--- config.mk ---
export PLATFORM = ihp-sg13g2
export DESIGN_NAME = alu_exec_sequencer
export DESIGN_NICKNAME = d
export VERILOG_FILES = /design/src/rtl/alu_pkg.sv /design/src/rtl/alu_instr_decode.sv /design/src/rtl/alu_exec_sequencer.sv
export SDC_FILE = /design/constraint.sdc
export NUM_CORES = 1
export LEC_CHECK = 0
export ABC_AREA = 1
export BUFFER_PORTS_ARGS = -buffer_cell sg13g2_buf_2
export CORE_MARGIN = 20
export CORE_UTILIZATION = 35
export DETAILED_ROUTE_END_ITERATION = 6
export PLACE_DENSITY = 0.63
export SLEW_MARGIN = 10
export SYNTH_ARGS = -nofsm -noshare
export SYNTH_HDL_FRONTEND = slang
export SYNTH_SLANG_ARGS = --single-unit
--- constraint.sdc ---
create_clock -name clk -period 1.6 [get_ports clk]
set_input_delay 0.16 -clock clk [delete_from_list [all_inputs] [get_ports clk]]
set_output_delay 0.16 -clock clk [all_outputs]
set_load 0.02 [all_outputs]
--- src/rtl/alu_pkg.sv ---
// Shared encodings for the execute sequencer: RV32 opcode/funct fields,
// ALU operation select, and sequencer state codes.
package alu_pkg;

  localparam logic [6:0] OPC_RTYPE = 7'b0110011;
  localparam logic [6:0] OPC_ITYPE = 7'b0010011;

  localparam logic [2:0] F3_ADD  = 3'b000;
  localparam logic [2:0] F3_SLL  = 3'b001;
  localparam logic [2:0] F3_SLT  = 3'b010;
  localparam logic [2:0] F3_SLTU = 3'b011;
  localparam logic [2:0] F3_XOR  = 3'b100;
  localparam logic [2:0] F3_SR   = 3'b101;
  localparam logic [2:0] F3_OR   = 3'b110;
  localparam logic [2:0] F3_AND  = 3'b111;

  localparam logic [6:0] F7_BASE = 7'h00;
  localparam logic [6:0] F7_ALT  = 7'h20;
  localparam logic [6:0] F7_MUL  = 7'h01;

  typedef enum logic [3:0] {
    ALU_ADD  = 4'd0,
    ALU_SUB  = 4'd1,
    ALU_MUL  = 4'd2,
    ALU_AND  = 4'd3,
    ALU_OR   = 4'd4,
    ALU_XOR  = 4'd5,
    ALU_SLT  = 4'd6,
    ALU_SLTU = 4'd7,
    ALU_SLL  = 4'd8,
    ALU_SRL  = 4'd9,
    ALU_SRA  = 4'd10
  } alu_op_t;

  // State codes kept as plain constants so existing tools/scripts that
  // print raw state values keep working.
  typedef logic [2:0] seq_state_t;
  localparam seq_state_t S_IDLE = 3'd0;
  localparam seq_state_t S_RS1  = 3'd1;
  localparam seq_state_t S_RS2  = 3'd2;
  localparam seq_state_t S_EXEC = 3'd3;
  localparam seq_state_t S_WB   = 3'd4;
  localparam seq_state_t S_ERR  = 3'd5;

endpackage

--- src/rtl/alu_instr_decode.sv ---
// Combinational decode of one RV32 R-/I-type integer instruction into ALU
// op, register indices, operand-B immediate and an illegal flag.
module alu_instr_decode
  import alu_pkg::*;
#(
  parameter int XLEN = 16
) (
  input  logic [31:0]     instr,
  output alu_op_t         alu_op,
  output logic            is_rtype,
  output logic [4:0]      rs1,
  output logic [4:0]      rs2,
  output logic [4:0]      rd,
  output logic [XLEN-1:0] imm_sext,
  output logic            illegal
);

  logic [6:0] opcode;
  logic [2:0] f3;
  logic [6:0] f7;

  assign opcode   = instr[6:0];
  assign f3       = instr[14:12];
  assign f7       = instr[31:25];
  assign rs1      = instr[19:15];
  assign rs2      = instr[24:20];
  assign rd       = instr[11:7];
  assign is_rtype = (opcode == OPC_RTYPE);

  // Map opcode/funct fields to an ALU op; anything unrecognised is illegal.
  always_comb begin
    // NOTE: every output gets a default first so no path leaves it unassigned (no latch).
    alu_op   = ALU_ADD;
    illegal  = 1'b0;
    imm_sext = XLEN'(signed'(instr[31:20]));
    case (opcode)
      OPC_RTYPE: begin
        case ({f7, f3})
          {F7_BASE, F3_ADD}:  alu_op = ALU_ADD;
          {F7_ALT,  F3_ADD}:  alu_op = ALU_SUB;
          {F7_MUL,  F3_ADD}:  alu_op = ALU_MUL;
          {F7_BASE, F3_AND}:  alu_op = ALU_AND;
          {F7_BASE, F3_OR}:   alu_op = ALU_OR;
          {F7_BASE, F3_XOR}:  alu_op = ALU_XOR;
          {F7_BASE, F3_SLT}:  alu_op = ALU_SLT;
          {F7_BASE, F3_SLTU}: alu_op = ALU_SLTU;
          {F7_BASE, F3_SLL}:  alu_op = ALU_SLL;
          {F7_BASE, F3_SR}:   alu_op = ALU_SRL;
          {F7_ALT,  F3_SR}:   alu_op = ALU_SRA;
          default:            illegal = 1'b1;
        endcase
      end
      OPC_ITYPE: begin
        case (f3)
          F3_ADD:  alu_op = ALU_ADD;
          F3_AND:  alu_op = ALU_AND;
          F3_OR:   alu_op = ALU_OR;
          F3_XOR:  alu_op = ALU_XOR;
          F3_SLT:  alu_op = ALU_SLT;
          F3_SLTU: alu_op = ALU_SLTU;
          F3_SLL: begin
            // Shift-immediates carry the shamt in imm[4:0]; imm[11:5] acts as f7.
            imm_sext = XLEN'(instr[24:20]);
            if (f7 == F7_BASE) alu_op = ALU_SLL;
            else               illegal = 1'b1;
          end
          F3_SR: begin
            imm_sext = XLEN'(instr[24:20]);
            if      (f7 == F7_BASE) alu_op = ALU_SRL;
            else if (f7 == F7_ALT)  alu_op = ALU_SRA;
            else                    illegal = 1'b1;
          end
          default: illegal = 1'b1;
        endcase
      end
      default: illegal = 1'b1;
    endcase
  end

endmodule

--- src/rtl/alu_exec_sequencer.sv ---
// Multi-cycle execute controller: accepts one instruction, reads rs1/rs2
// through a single synchronous RF port, drives the external ALU with operand
// values and writes the result back. One instruction in flight.
module alu_exec_sequencer
  import alu_pkg::*;
#(
  parameter  int XLEN  = 16,
  parameter  int NREGS = 32,
  localparam int AW    = $clog2(NREGS)
) (
  input  logic            clk,
  input  logic            rst_n,
  input  logic            instr_valid,
  output logic            instr_ready,
  input  logic [31:0]     instr,
  output logic [AW-1:0]   rf_raddr,
  input  logic [XLEN-1:0] rf_rdata,
  output logic            rf_we,
  output logic [AW-1:0]   rf_waddr,
  output logic [XLEN-1:0] rf_wdata,
  output logic [XLEN-1:0] alu_a,
  output logic [XLEN-1:0] alu_b,
  output logic [3:0]      alu_op,
  input  logic [XLEN-1:0] alu_result,
  output logic            busy,
  output logic            done,
  output logic            illegal
);

  seq_state_t      state;
  logic [31:0]     instr_q;
  logic [XLEN-1:0] op_a;
  logic [XLEN-1:0] result;

  logic [31:0]     dec_instr;
  alu_op_t         dec_op;
  logic            dec_is_rtype;
  logic [4:0]      dec_rs1, dec_rs2, dec_rd;
  logic [XLEN-1:0] dec_imm;
  logic            dec_illegal;
  logic [XLEN-1:0] b_val;

  // In IDLE the live instruction is decoded so the accept edge can branch to
  // ERR; afterwards the latched copy drives every field.
  assign dec_instr = (state == S_IDLE) ? instr : instr_q;

  alu_instr_decode #(.XLEN(XLEN)) u_decode (
    .instr    (dec_instr),
    .alu_op   (dec_op),
    .is_rtype (dec_is_rtype),
    .rs1      (dec_rs1),
    .rs2      (dec_rs2),
    .rd       (dec_rd),
    .imm_sext (dec_imm),
    .illegal  (dec_illegal)
  );

  // rs2 data arrives in EXEC, the same cycle the ALU consumes it, so operand B
  // is taken live from the RF port (or the immediate) rather than registered.
  assign b_val = dec_is_rtype ? rf_rdata : dec_imm;

  // FSM and datapath registers; reset drops any in-flight instruction.
  always_ff @(posedge clk or negedge rst_n) begin
    if (!rst_n) begin
      state   <= S_IDLE;
      instr_q <= '0;
      op_a    <= '0;
      result  <= '0;
    end else begin
      // NOTE: non-blocking assignments so every register samples pre-edge values.
      case (state)
        S_IDLE: begin
          if (instr_valid) begin
            instr_q <= instr;
            state   <= dec_illegal ? S_ERR : S_RS1;
          end
        end
        S_RS1:  state <= S_RS2;
        S_RS2: begin
          op_a  <= rf_rdata;
          state <= S_EXEC;
        end
        S_EXEC: begin
          result <= alu_result;
          state  <= S_WB;
        end
        S_WB:    state <= S_IDLE;
        S_ERR:   state <= S_IDLE;
        default: state <= S_IDLE;
      endcase
    end
  end

  // State-decoded outputs; everything idles at zero outside its own state.
  always_comb begin
    instr_ready = (state == S_IDLE);
    busy        = (state != S_IDLE);
    rf_raddr    = '0;
    alu_a       = '0;
    alu_b       = '0;
    alu_op      = '0;
    rf_we       = 1'b0;
    rf_waddr    = '0;
    rf_wdata    = '0;
    done        = 1'b0;
    illegal     = 1'b0;
    case (state)
      S_RS1: rf_raddr = AW'(dec_rs1);
      S_RS2: rf_raddr = dec_is_rtype ? AW'(dec_rs2) : '0;
      S_EXEC: begin
        alu_a  = op_a;
        alu_b  = b_val;
        alu_op = dec_op;
      end
      S_WB: begin
        done     = 1'b1;
        rf_we    = (dec_rd != 5'd0);
        rf_waddr = AW'(dec_rd);
        rf_wdata = result;
      end
      S_ERR: begin
        done    = 1'b1;
        illegal = 1'b1;
      end
      default: ;
    endcase
  end

endmodule

==> flow_summary.json, run 1 <==
{
  "outcome": "finished, violations left",
  "violations": "fanout limit, setup timing",
  "drive_gt1_share_pct": 33.6,
  "route.metal3.wl_um": 7410,
  "fin_skew_ps": 7.50,
  "slew_violations": 0,
  "required_ps": 1440,
  "grt_max_degree": 17,
  "worstPathArrival_ps": 1750,
  "initial_core_util_pct": 35.9,
  "r2r_slack_ps": -30,
  "ys.warnings.count": 1,
  "pwr-share-seq_pct": 40.2,
  "htree_levels": 4,
  "rsz0062_at_grt": "true",
  "dp.final_hpwl_um": 13800,
  "switching_share_pct": 28.8,
  "std_cell_rows": 36,
  "wire_per_inst_um": 25.2,
  "die_x_um": 179,
  "endpoint": "alu_op[1]",
  "reg2reg_depth": 15,
  "p_int_mw": 6.43,
  "fmax_mhz": 524,
  "grt-ovfl-total": 0,
  "routed_wl_um": 17300,
  "via_per_inst": 5.40,
  "hp-class": "primary input to flop",
  "n_antenna_cell": 0,
  "power.switching_mw": 2.61,
  "grt_pass1_vias": 3929,
  "synth_top_cell_by_area": "dfrbpq_1",
  "yosysTopAreaCellShare_pct": 48.5,
  "reg2reg_to": "state[2]$_DFFE_PN0P_",
  "r2r_start": "state[2]$_DFFE_PN0P_",
  "grt_usage_pct": 7.26,
  "cts_buffers": 17,
  "root_buffer": "buf_8",
  "crit_path_end_kind": "output port",
  "timing.max_slew.rel_slack_pct": 90.4,
  "antenna_found_initial": 0,
  "cp-startpoint": "state[2]$_DFFE_PN0P_",
  "tns_ps": -4780,
  "drt-pass1-iter-count": 4,
  "wl_metal2_um": 9590,
  "clockBufferDepth": 2,
  "ir_worst_vdd_mv": 18.5,
  "startpoint_type": "flop",
  "clk_pin_slew_ps": 30,
  "io_buffer_count": 133,
  "grt_pass1_wl_um": 25900,
  "vias": 3712,
  "dr_wl_metal4_um": 289,
  "cts.sink_count": 67,
  "finalHoldViolCount": 0,
  "avgSynthCellArea_um2": 15.3,
  "io_pins": 134,
  "fillers": 1088,
  "clk_latency_ps": 290,
  "min_period_ps": 1910,
  "p_clk_share_pct": 23.7,
  "die_area_um2": 32100,
  "worst_pin_slew_ps": 241,
  "tritoncts": "done",
  "power.density_nw_per_um2": 930,
  "drcViolationCount": 0,
  "p_leak_nw": 648,
  "tapCellCount": 0,
  "cap_violations": 0,
  "drt_iter0_drc": 169,
  "globalplace.congestion": 0.514,
  "synth_area_leaders": "dfrbpq_1, mux2_1, nand2_1",
  "syn-cell-area_um2": 6770,
  "fin_util_pct": 51.5,
  "final_nets": 743,
  "cp_max_fo": 4,
  "ys_seq_area_share_pct": 48.5,
  "synth_seq_cells": 67,
  "path_class": "flop to output port",
  "core_area_um2": 18900,
  "drv_fanout": 1,
  "finalCritPeriodShare_pct": 119,
  "ant_nets": 0,
  "syn_nets": 509,
  "cts_hold_buf": 0,
  "syn_to_final_growth_pct": 43.6,
  "synth_cells": 442,
  "p_total_mw": 9.04,
  "pwr-share-comb_pct": 36.1,
  "pre_cts_slack_ps": -94.9,
  "setup_viol": 26,
  "die_h_um": 179,
  "setup_slack_ps": -308,
  "synth_cell_types": 27
}
## through the flow
stage / instance area, um2 / hold WS [ps] / cells
detailed placement: 8280 / 282 / 620
CTS: 9600 / 31.8 / 684
global placement: 8280 / 280 / 620
floorplan: 6770 / 257 / 442
finish: 9720 / 47.9 / 687
global route: 9720 / 7.51 / 687
## layout make-up
| class | count | area [um2] | share of cell area [%] |
|---|---|---|---|
| clock buffers | 17 | 749 | 7.71 |
| clock inverters | 13 | 70.8 | 0.728 |
| multi-input cells | 297 | 3050 | 31.4 |
| inverters | 54 | 312 | 3.21 |
| flip-flops and latches | 67 | 3290 | 33.8 |
| repair buffers | 239 | 2260 | 23.2 |
## layout by cell type (no fill, tap or decap), types with 3 or more instances in the layout
cell type,netlist,layout
dfrbpq_1,67,65
buf_1,18,83
nor2_1,39,34
mux2_1,34,34
nand3_1,18,18
buf_2,1,139
inv_2,3,7
a21oi_2,1,9
nor3_2,3,6
a21oi_1,30,22
o21ai_1,41,41
nand2b_1,6,6
buf_8,4,17
a22oi_1,6,6
nand2_1,54,45
nor2b_1,32,32
nor3_1,6,3
nand2_2,11,20
nand4_1,3,3
inv_1,50,59
nor2_2,7,12
buf_16,0,16
## how the worst min path moves through the flow
stage	startpoint	to	slack, ps	cells after the start
global placement	instr_q[1]$_DFFE_PN0P_	instr_q[1]$_DFFE_PN0P_	280	2
CTS	alu_result[2]	result[2]$_DFFE_PN0P_	30	2
finish	instr[17]	instr_q[17]$_DFFE_PN0P_	50	3
floorplan	rst_n	instr_q[0]$_DFFE_PN0P_	260	0
global route	alu_result[4]	result[4]$_DFFE_PN0P_	8	2
detailed placement	instr_q[28]$_DFFE_PN0P_	instr_q[28]$_DFFE_PN0P_	280	2
## power by group through the flow
stage | clock, mW | sequential (mW) | combinational [mW]
final | 2.14 | 3.63 | 3.27
after global routing | 2.25 | 3.69 | 3.60
after CTS | 2.17 | 3.64 | 3.15
after detailed placement | 0 | 3.65 | 2.80
after global placement | 0 | 3.63 | 2.74
after floorplan | 0 | 3.57 | 1.97
## worst max-delay path, stage by stage, from the launching register on
cell and delay [ps]:
dfrbpq_2 190, nor3_2 180, buf_2 150, buf_1 80, nand2_1 60, nand2_2 60
buf_8 80, inv_1 40, nor2_1 70, nand4_1 100, buf_2 120, a21o_1 130
a21oi_2 90, buf_8 90
## registers in the layout, summed over array words and instances, names as in the netlist
name / cells
instr_q: 32
op_a: 16
result: 16
state: 3
## logic make-up (layout without fill, tap and decap cells)
| group | after synthesis | after routing | synth area share, % |
|---|---|---|---|
| compound gates | 81 | 81 | 11.3 |
| buf+inv | 78 | 323 | 8.18 |
| mux | 34 | 34 | 9.12 |
| flops | 67 | 67 | 48.5 |
| simple gates | 182 | 182 | 22.9 |
## routing by layer
layer   up-vias  global-route usage, %  share of wire, %
Metal1     1970                      -                 -
Metal2     1685                   18.8                55
Metal3       57                   11.1                43
Metal4        0                      0               1.7
Metal5        -                      0                 0
## cells in the mapped netlist
master / n
buf_1: 18
inv_1: 50
a21oi_2: 1
dfrbpq_1: 67
nand2b_2: 1
nand2_2: 11
inv_4: 1
nor2b_1: 32
nand4_1: 3
nor2_1: 39
nor4_1: 2
buf_2: 1
nor2_2: 7
mux2_1: 34
nor3_2: 3
a22oi_1: 6
a21oi_1: 30
buf_8: 4
nand3_1: 18
a221oi_1: 1
nand2b_1: 6
nor3_1: 6
o21ai_1: 41
a21o_1: 2
inv_2: 3
nand2_1: 54
buf_4: 1
## what timing repair did
item	in CTS	in global routing
resized for setup	36	17
pin swaps	26	19
setup buffers	34	6
endpoints found under the setup margin	25	33
(Power assumes the default switching activity.)
==> run 2, diff against run 1 <==
--- a/config.mk
+++ b/config.mk
@@ -5,7 +5,6 @@
 export SDC_FILE = /design/constraint.sdc
 export NUM_CORES = 1
 export LEC_CHECK = 0
-export ABC_AREA = 1
 export BUFFER_PORTS_ARGS = -buffer_cell sg13g2_buf_2
 export CORE_MARGIN = 20
 export CORE_UTILIZATION = 35
==> run 2 against run 1 <==
  * Fmax rose by 16%
  * Global-route usage fell by 0.19 points
  * Cell count fell by 11%
  * Routed wire length rose by 2.7%
  * Critical endpoint is now rf_raddr[4]
  * Worst hold slack improved by 4.2 ps
  * Clock skew rose by 5.1 ps
  * The flow still finishes with violations (fanout limit, setup timing)
  * First-iteration DRC count rose by 44%
  * Total power fell by 0.71%
  * Sequential cell count did not move
  * Register-to-register slack improved by 130 ps
==> flow_summary.json, run 2 <==
{
  "design_area_um2": 10000,
  "root_buffer": "buf_8",
  "drive_gt1_share_pct": 37.9,
  "p_total_mw": 8.98,
  "grt_max_degree": 17,
  "fmax_mhz": 606,
  "drt-pass1-iter-count": 4,
  "layout_common_cells": "buf_2, mux2_1, dfrbpq_1, buf_1, and2_1",
  "reg2reg_depth": 8,
  "r2r_start": "state[1]$_DFFE_PN0P_",
  "synth_ff_type": "dfrbpq_1",
  "syn_to_final_growth_pct": 39.9,
  "dp.final_hpwl_um": 13800,
  "fillers": 1164,
  "die_h_um": 183,
  "cts_hold_buf": 0,
  "crit_path_frequent_cell": "buf_2",
  "top_regs": "instr_q (32), op_a (16), result (16)",
  "dpl-instance-area_um2": 8380,
  "hold_end": "result[8]$_DFFE_PN0P_",
  "wire_per_inst_um": 29.2,
  "synth_top_cell_by_area": "dfrbpq_1",
  "drv_fanout": 1,
  "n_antenna_cell": 0,
  "initial_core_util_pct": 35.9,
  "power.density_nw_per_um2": 897,
  "synthTopCellsByCount": "mux2_1, dfrbpq_1, and2_1, buf_1, nand2_1",
  "ir_worst_vdd_mv": 9.14,
  "io_buffer_count": 133,
  "io_pins": 134,
  "avgSynthCellArea_um2": 17.9,
  "yosysTopAreaCellShare_pct": 45.9,
  "worstHoldPathCells": 2,
  "cpPeakStageDelay_ps": 190,
  "synth_area_leaders": "dfrbpq_1, mux2_1, and2_1",
  "tritoncts": "done",
  "rsz0062_at_grt": "true",
  "slew_violations": 0,
  "grt-ovfl-total": 0,
  "synthMostInstantiatedCell": "mux2_1",
  "finalHoldViolCount": 0,
  "clk_pin_slew_ps": 30,
  "worst_pin_slew_ps": 248,
  "ys_seq_area_share_pct": 45.9,
  "worstPathArrival_ps": 1490,
  "crit_path_end_kind": "output port",
  "setup_slack_ps": -50.8,
  "hold_ws_ps": 52.1,
  "vias": 3547,
  "reg2reg_to": "result[14]$_DFFE_PN0P_",
  "via_per_inst": 5.82,
  "routed_wl_um": 17800,
  "tns_ps": -195,
  "die_area_um2": 33500,
  "fin_skew_ps": 12.6,
  "synth_seq_cells": 67,
  "layout.cells.non_filler": 609,
  "path_class": "flop to output port",
  "dp.cells": 545,
  "synth_cells": 399,
  "ys.warnings.count": 1,
  "pre_cts_slack_ps": 64.2,
  "timing.max_slew.rel_slack_pct": 90.1,
  "route.metal3.wl_um": 8490,
  "synth_cell_types": 31,
  "top_register": "instr_q",
  "fin_util_pct": 50.2,
  "outcome": "finished, violations left",
  "globalplace.congestion": 0.565,
  "cts_buffers": 17,
  "cap_violations": 0,
  "drcViolationCount": 0,
  "hp-class": "primary input to flop",
  "std_cell_rows": 37,
  "hold_path.startpoint": "alu_result[8]",
  "grt_pass1_wl_um": 26500,
  "clockBufferDepth": 2,
  "finalCritPeriodShare_pct": 103,
  "wl_metal2_um": 8770,
  "violations": "fanout limit, setup timing",
  "dr_wl_metal4_um": 499,
  "drt_iter0_drc": 243,
  "cp_slowest_cell": "dfrbpq_2",
  "htree_levels": 4,
  "tapCellCount": 0,
  "cp_cell_sequence": "nor3_2 > buf_2 > or4_1 > buf_1 > a221oi_1 > buf_2 > nand3_1 > a21oi_1 > buf_2",
  "syn-cell-area_um2": 7150,
  "largest_reg_flops": 32,
  "grt_pass1_vias": 3784,
  "syn_nets": 466,
  "r2r_slack_ps": 100,
  "ant_nets": 0,
  "final_nets": 665,
  "cp_max_fo": 5,
  "core_area_um2": 19900,
  "grt_usage_pct": 7.06,
  "clk_latency_ps": 300,
  "setup_viol": 9,
  "startpoint_type": "flop",
  "p_leak_nw": 698,
  "required_ps": 1440,
  "cts.sink_count": 67,
  "die_x_um": 183,
  "final_common_cell": "buf_2",
  "antenna_found_initial": 0,
  "min_period_ps": 1650
}
-- run 2: routing by layer --
layer	part of all wire (%)	track usage [%]
Metal4	2.8	0.0944
Metal5	0	0
Metal2	49	16.7
Metal3	48	12.0
-- run 2: cells by family (layout without fill, tap and decap cells) --
group                     count (synthesis)  after routing  synth area share [%]
muxes                                    75             75                  19.0
DFF                                      67             67                  45.9
AOI/OAI and AO/OA                        42             42                  6.21
and+or+nand+nor                         173            173                  23.2
xor gates and xnor gates                  1              1                 0.203
buffers and inverters                    41            251                  5.51
-- run 2: power by group --
part           internal (mW)  switching (mW)
registers               3.43           0.355
logic                   1.69            1.35
clock network           1.52           0.626
-- run 2: worst max path at each step --
stage	slack, ps	to	from
floorplan	240	alu_b[9]	state[1]$_DFFE_PN0P_
global placement	100	alu_b[1]	state[0]$_DFFE_PN0P_
detailed placement	60	alu_b[4]	state[0]$_DFFE_PN0P_
CTS	-30	alu_op[0]	state[2]$_DFFE_PN0P_
global route	-120	rf_raddr[4]	state[2]$_DFFE_PN0P_
finish	-50	rf_raddr[4]	state[2]$_DFFE_PN0P_
-- run 2: area by class of cell --
class | instances | area [um2] | area share (%)
clock buffer | 17 | 749 | 7.49
timing repair buffer | 216 | 2300 | 23.0
clock inverter | 13 | 70.8 | 0.707
multi-input combinational | 291 | 3570 | 35.7
inverter | 5 | 32.7 | 0.326
sequential | 67 | 3290 | 32.8
-- run 2: worst max-delay path: cells and delay by family (launching register included) --
kind	cells	cell delay [ps]
buf+inv	4	450
simple gates	3	320
compound gates	2	230
flops	1	190
-- run 2: what timing repair did --
item / 4_1_cts / 5_1_grt
setup buffers: 31 / 7
pin swaps: 38 / 30
endpoints found under the setup margin: 56 / 50
gates cloned: 0 / 0
endpoints found under the hold margin: 0 / 0
gates resized for setup: 47 / 29
==> run 3, diff against run 2 <==
==> constraint.sdc (replaced) <==
create_clock -name clk -period 1.6 [get_ports clk]
set_input_delay 0.32 -clock clk [delete_from_list [all_inputs] [get_ports clk]]
set_output_delay 0.32 -clock clk [all_outputs]
set_load 0.02 [all_outputs]
==> run 3 against run 2 <==
  * The run still ends with fanout limit, setup timing unresolved
  * Clock power is essentially flat
  * Register-to-register slack gained 110 ps
  * Cell count grew 0.16%
  * Die area is the same
  * Highest routed layer is now Metal5
==> flow_summary.json, run 3 (synthesis gave the netlist of run 2 again) <==
{
  "tapCellCount": 0,
  "clk_pin_slew_ps": 30,
  "final_common_cell": "buf_2",
  "reg2reg_depth": 7,
  "wire_per_inst_um": 28.7,
  "dp.final_hpwl_um": 14100,
  "clockBufferDepth": 2,
  "cts.sink_count": 67,
  "worstHoldPathCells": 2,
  "vias": 3517,
  "final_nets": 666,
  "startpoint_type": "flop",
  "min_period_ps": 1840,
  "crit_path_end_kind": "output port",
  "rsz0062_at_grt": "true",
  "path_class": "flop to output port",
  "die_area_um2": 33500,
  "wl_metal2_um": 8670,
  "fin_skew_ps": 13.8,
  "drv_fanout": 1,
  "drt_iter0_drc": 211,
  "layout.cells.non_filler": 610,
  "syn_to_final_growth_pct": 38.6,
  "outcome": "finished, violations left",
  "violations": "fanout limit, setup timing",
  "cp.depth": 11,
  "critPathTopFamily": "buffers and inverters",
  "ant_nets": 0,
  "power.density_nw_per_um2": 898,
  "root_buffer": "buf_8",
  "n_antenna_cell": 0,
  "crit_path_frequent_cell": "buf_2",
  "std_cell_rows": 37,
  "worstPathArrival_ps": 1520,
  "grt_pass1_vias": 3842,
  "tritoncts": "done",
  "grt_usage_pct": 6.96,
  "top_regs": "instr_q (32), op_a (16), result (16)",
  "worst_pin_slew_ps": 228,
  "antenna_found_initial": 0,
  "largest_reg_flops": 32,
  "io_buffer_count": 133,
  "htree_levels": 4,
  "cp_max_fo": 8,
  "die_x_um": 183,
  "routed_wl_um": 17500,
  "cp_cell_sequence": "nor3_2 > buf_2 > inv_2 > buf_8 > nand2_2 > a22oi_1 > buf_8 > buf_2 > nor2b_2 > nor3_2 > buf_2",
  "cts_buffers": 17,
  "grt_max_degree": 17,
  "layout_common_cells": "buf_2, mux2_1, dfrbpq_1, buf_1, and2_1",
  "slew_violations": 0,
  "die_h_um": 183,
  "cpPeakStageDelay_ps": 190,
  "dr_wl_metal4_um": 469,
  "setup_viol": 25,
  "grt-ovfl-total": 0,
  "clk_latency_ps": 300,
  "via_per_inst": 5.77,
  "core_area_um2": 19900,
  "initial_core_util_pct": 35.9,
  "fmax_mhz": 544,
  "finalHoldViolCount": 0,
  "drive_gt1_share_pct": 38.2,
  "timing.max_slew.rel_slack_pct": 90.9,
  "hp-class": "primary input to flop",
  "drt-pass1-iter-count": 4,
  "drcViolationCount": 0,
  "ir_worst_vdd_mv": 12.7,
  "tns_ps": -4770,
  "p_leak_nw": 703,
  "highest_layer": "Metal5",
  "required_ps": 1280,
  "cap_violations": 0,
  "io_pins": 134,
  "grt_pass1_wl_um": 26000,
  "top_register": "instr_q",
  "fin_util_pct": 49.7,
  "route.metal3.wl_um": 8370,
  "setup_slack_ps": -239,
  "globalplace.congestion": 0.563,
  "cp_num_buf_inv": 6,
  "dp.cells": 567,
  "cp_slowest_cell": "dfrbpq_2",
  "finalCritPeriodShare_pct": 115,
  "cts_hold_buf": 0
}
==> run 3: layout make-up <==
cell class                 instances  area (um2)
clock buffer                      17         749
clock inverter                    13        70.8
fill                            1173       10000
inverter                           5        30.8
multi-input combinational        291        3550
sequential                        67        3290
timing repair buffer             217        2220
==> run 3: what timing repair did <==
action                                  in CTS  in global routing
endpoints found under the setup margin      63                 61
setup buffers                                8                  5
resized for setup                           30                 22
pin swaps                                   26                 11
==> run 3: stage by stage <==
stage	hold WS, ps	power [mW]	setup slack, ps	area, um2
floorplan	276	5.67	84.3	7150
global placement	303	6.38	-85.8	8610
detailed placement	308	6.45	-92.2	8610
CTS	199	8.82	-261	9700
global route	161	9.34	-375	9920
finish	213	8.91	-239	9920
==> run 3: metal layers <==
layer	up-vias	global-route usage (%)
Metal1	1844	-
Metal2	1593	16.0
Metal3	77	12.3
Metal4	3	0
Metal5	-	0
==> run 3: where the power goes <==
part           switching (mW)  total [mW]  internal, mW
Clock                   0.624        2.14          1.52
Sequential              0.366        3.80          3.44
Combinational            1.33        2.96          1.63
Total                    2.32        8.91          6.59
==> run 3: final timing paths <==
kind | start | endpoint | slack [ps]
min | instr[19] | instr_q[19]$_DFFE_PN0P_ | 210
max reg2reg | state[0]$_DFFE_PN0P_ | result[5]$_DFFE_PN0P_ | 210
min in group asynchronous | rst_n | instr_q[6]$_DFFE_PN0P_ | 280
max in group asynchronous | rst_n | op_a[5]$_DFFE_PN0P_ | 900
min reg2reg | op_a[4]$_DFFE_PN0P_ | op_a[4]$_DFFE_PN0P_ | 310
max | state[1]$_DFFE_PN0P_ | alu_b[2] | -240
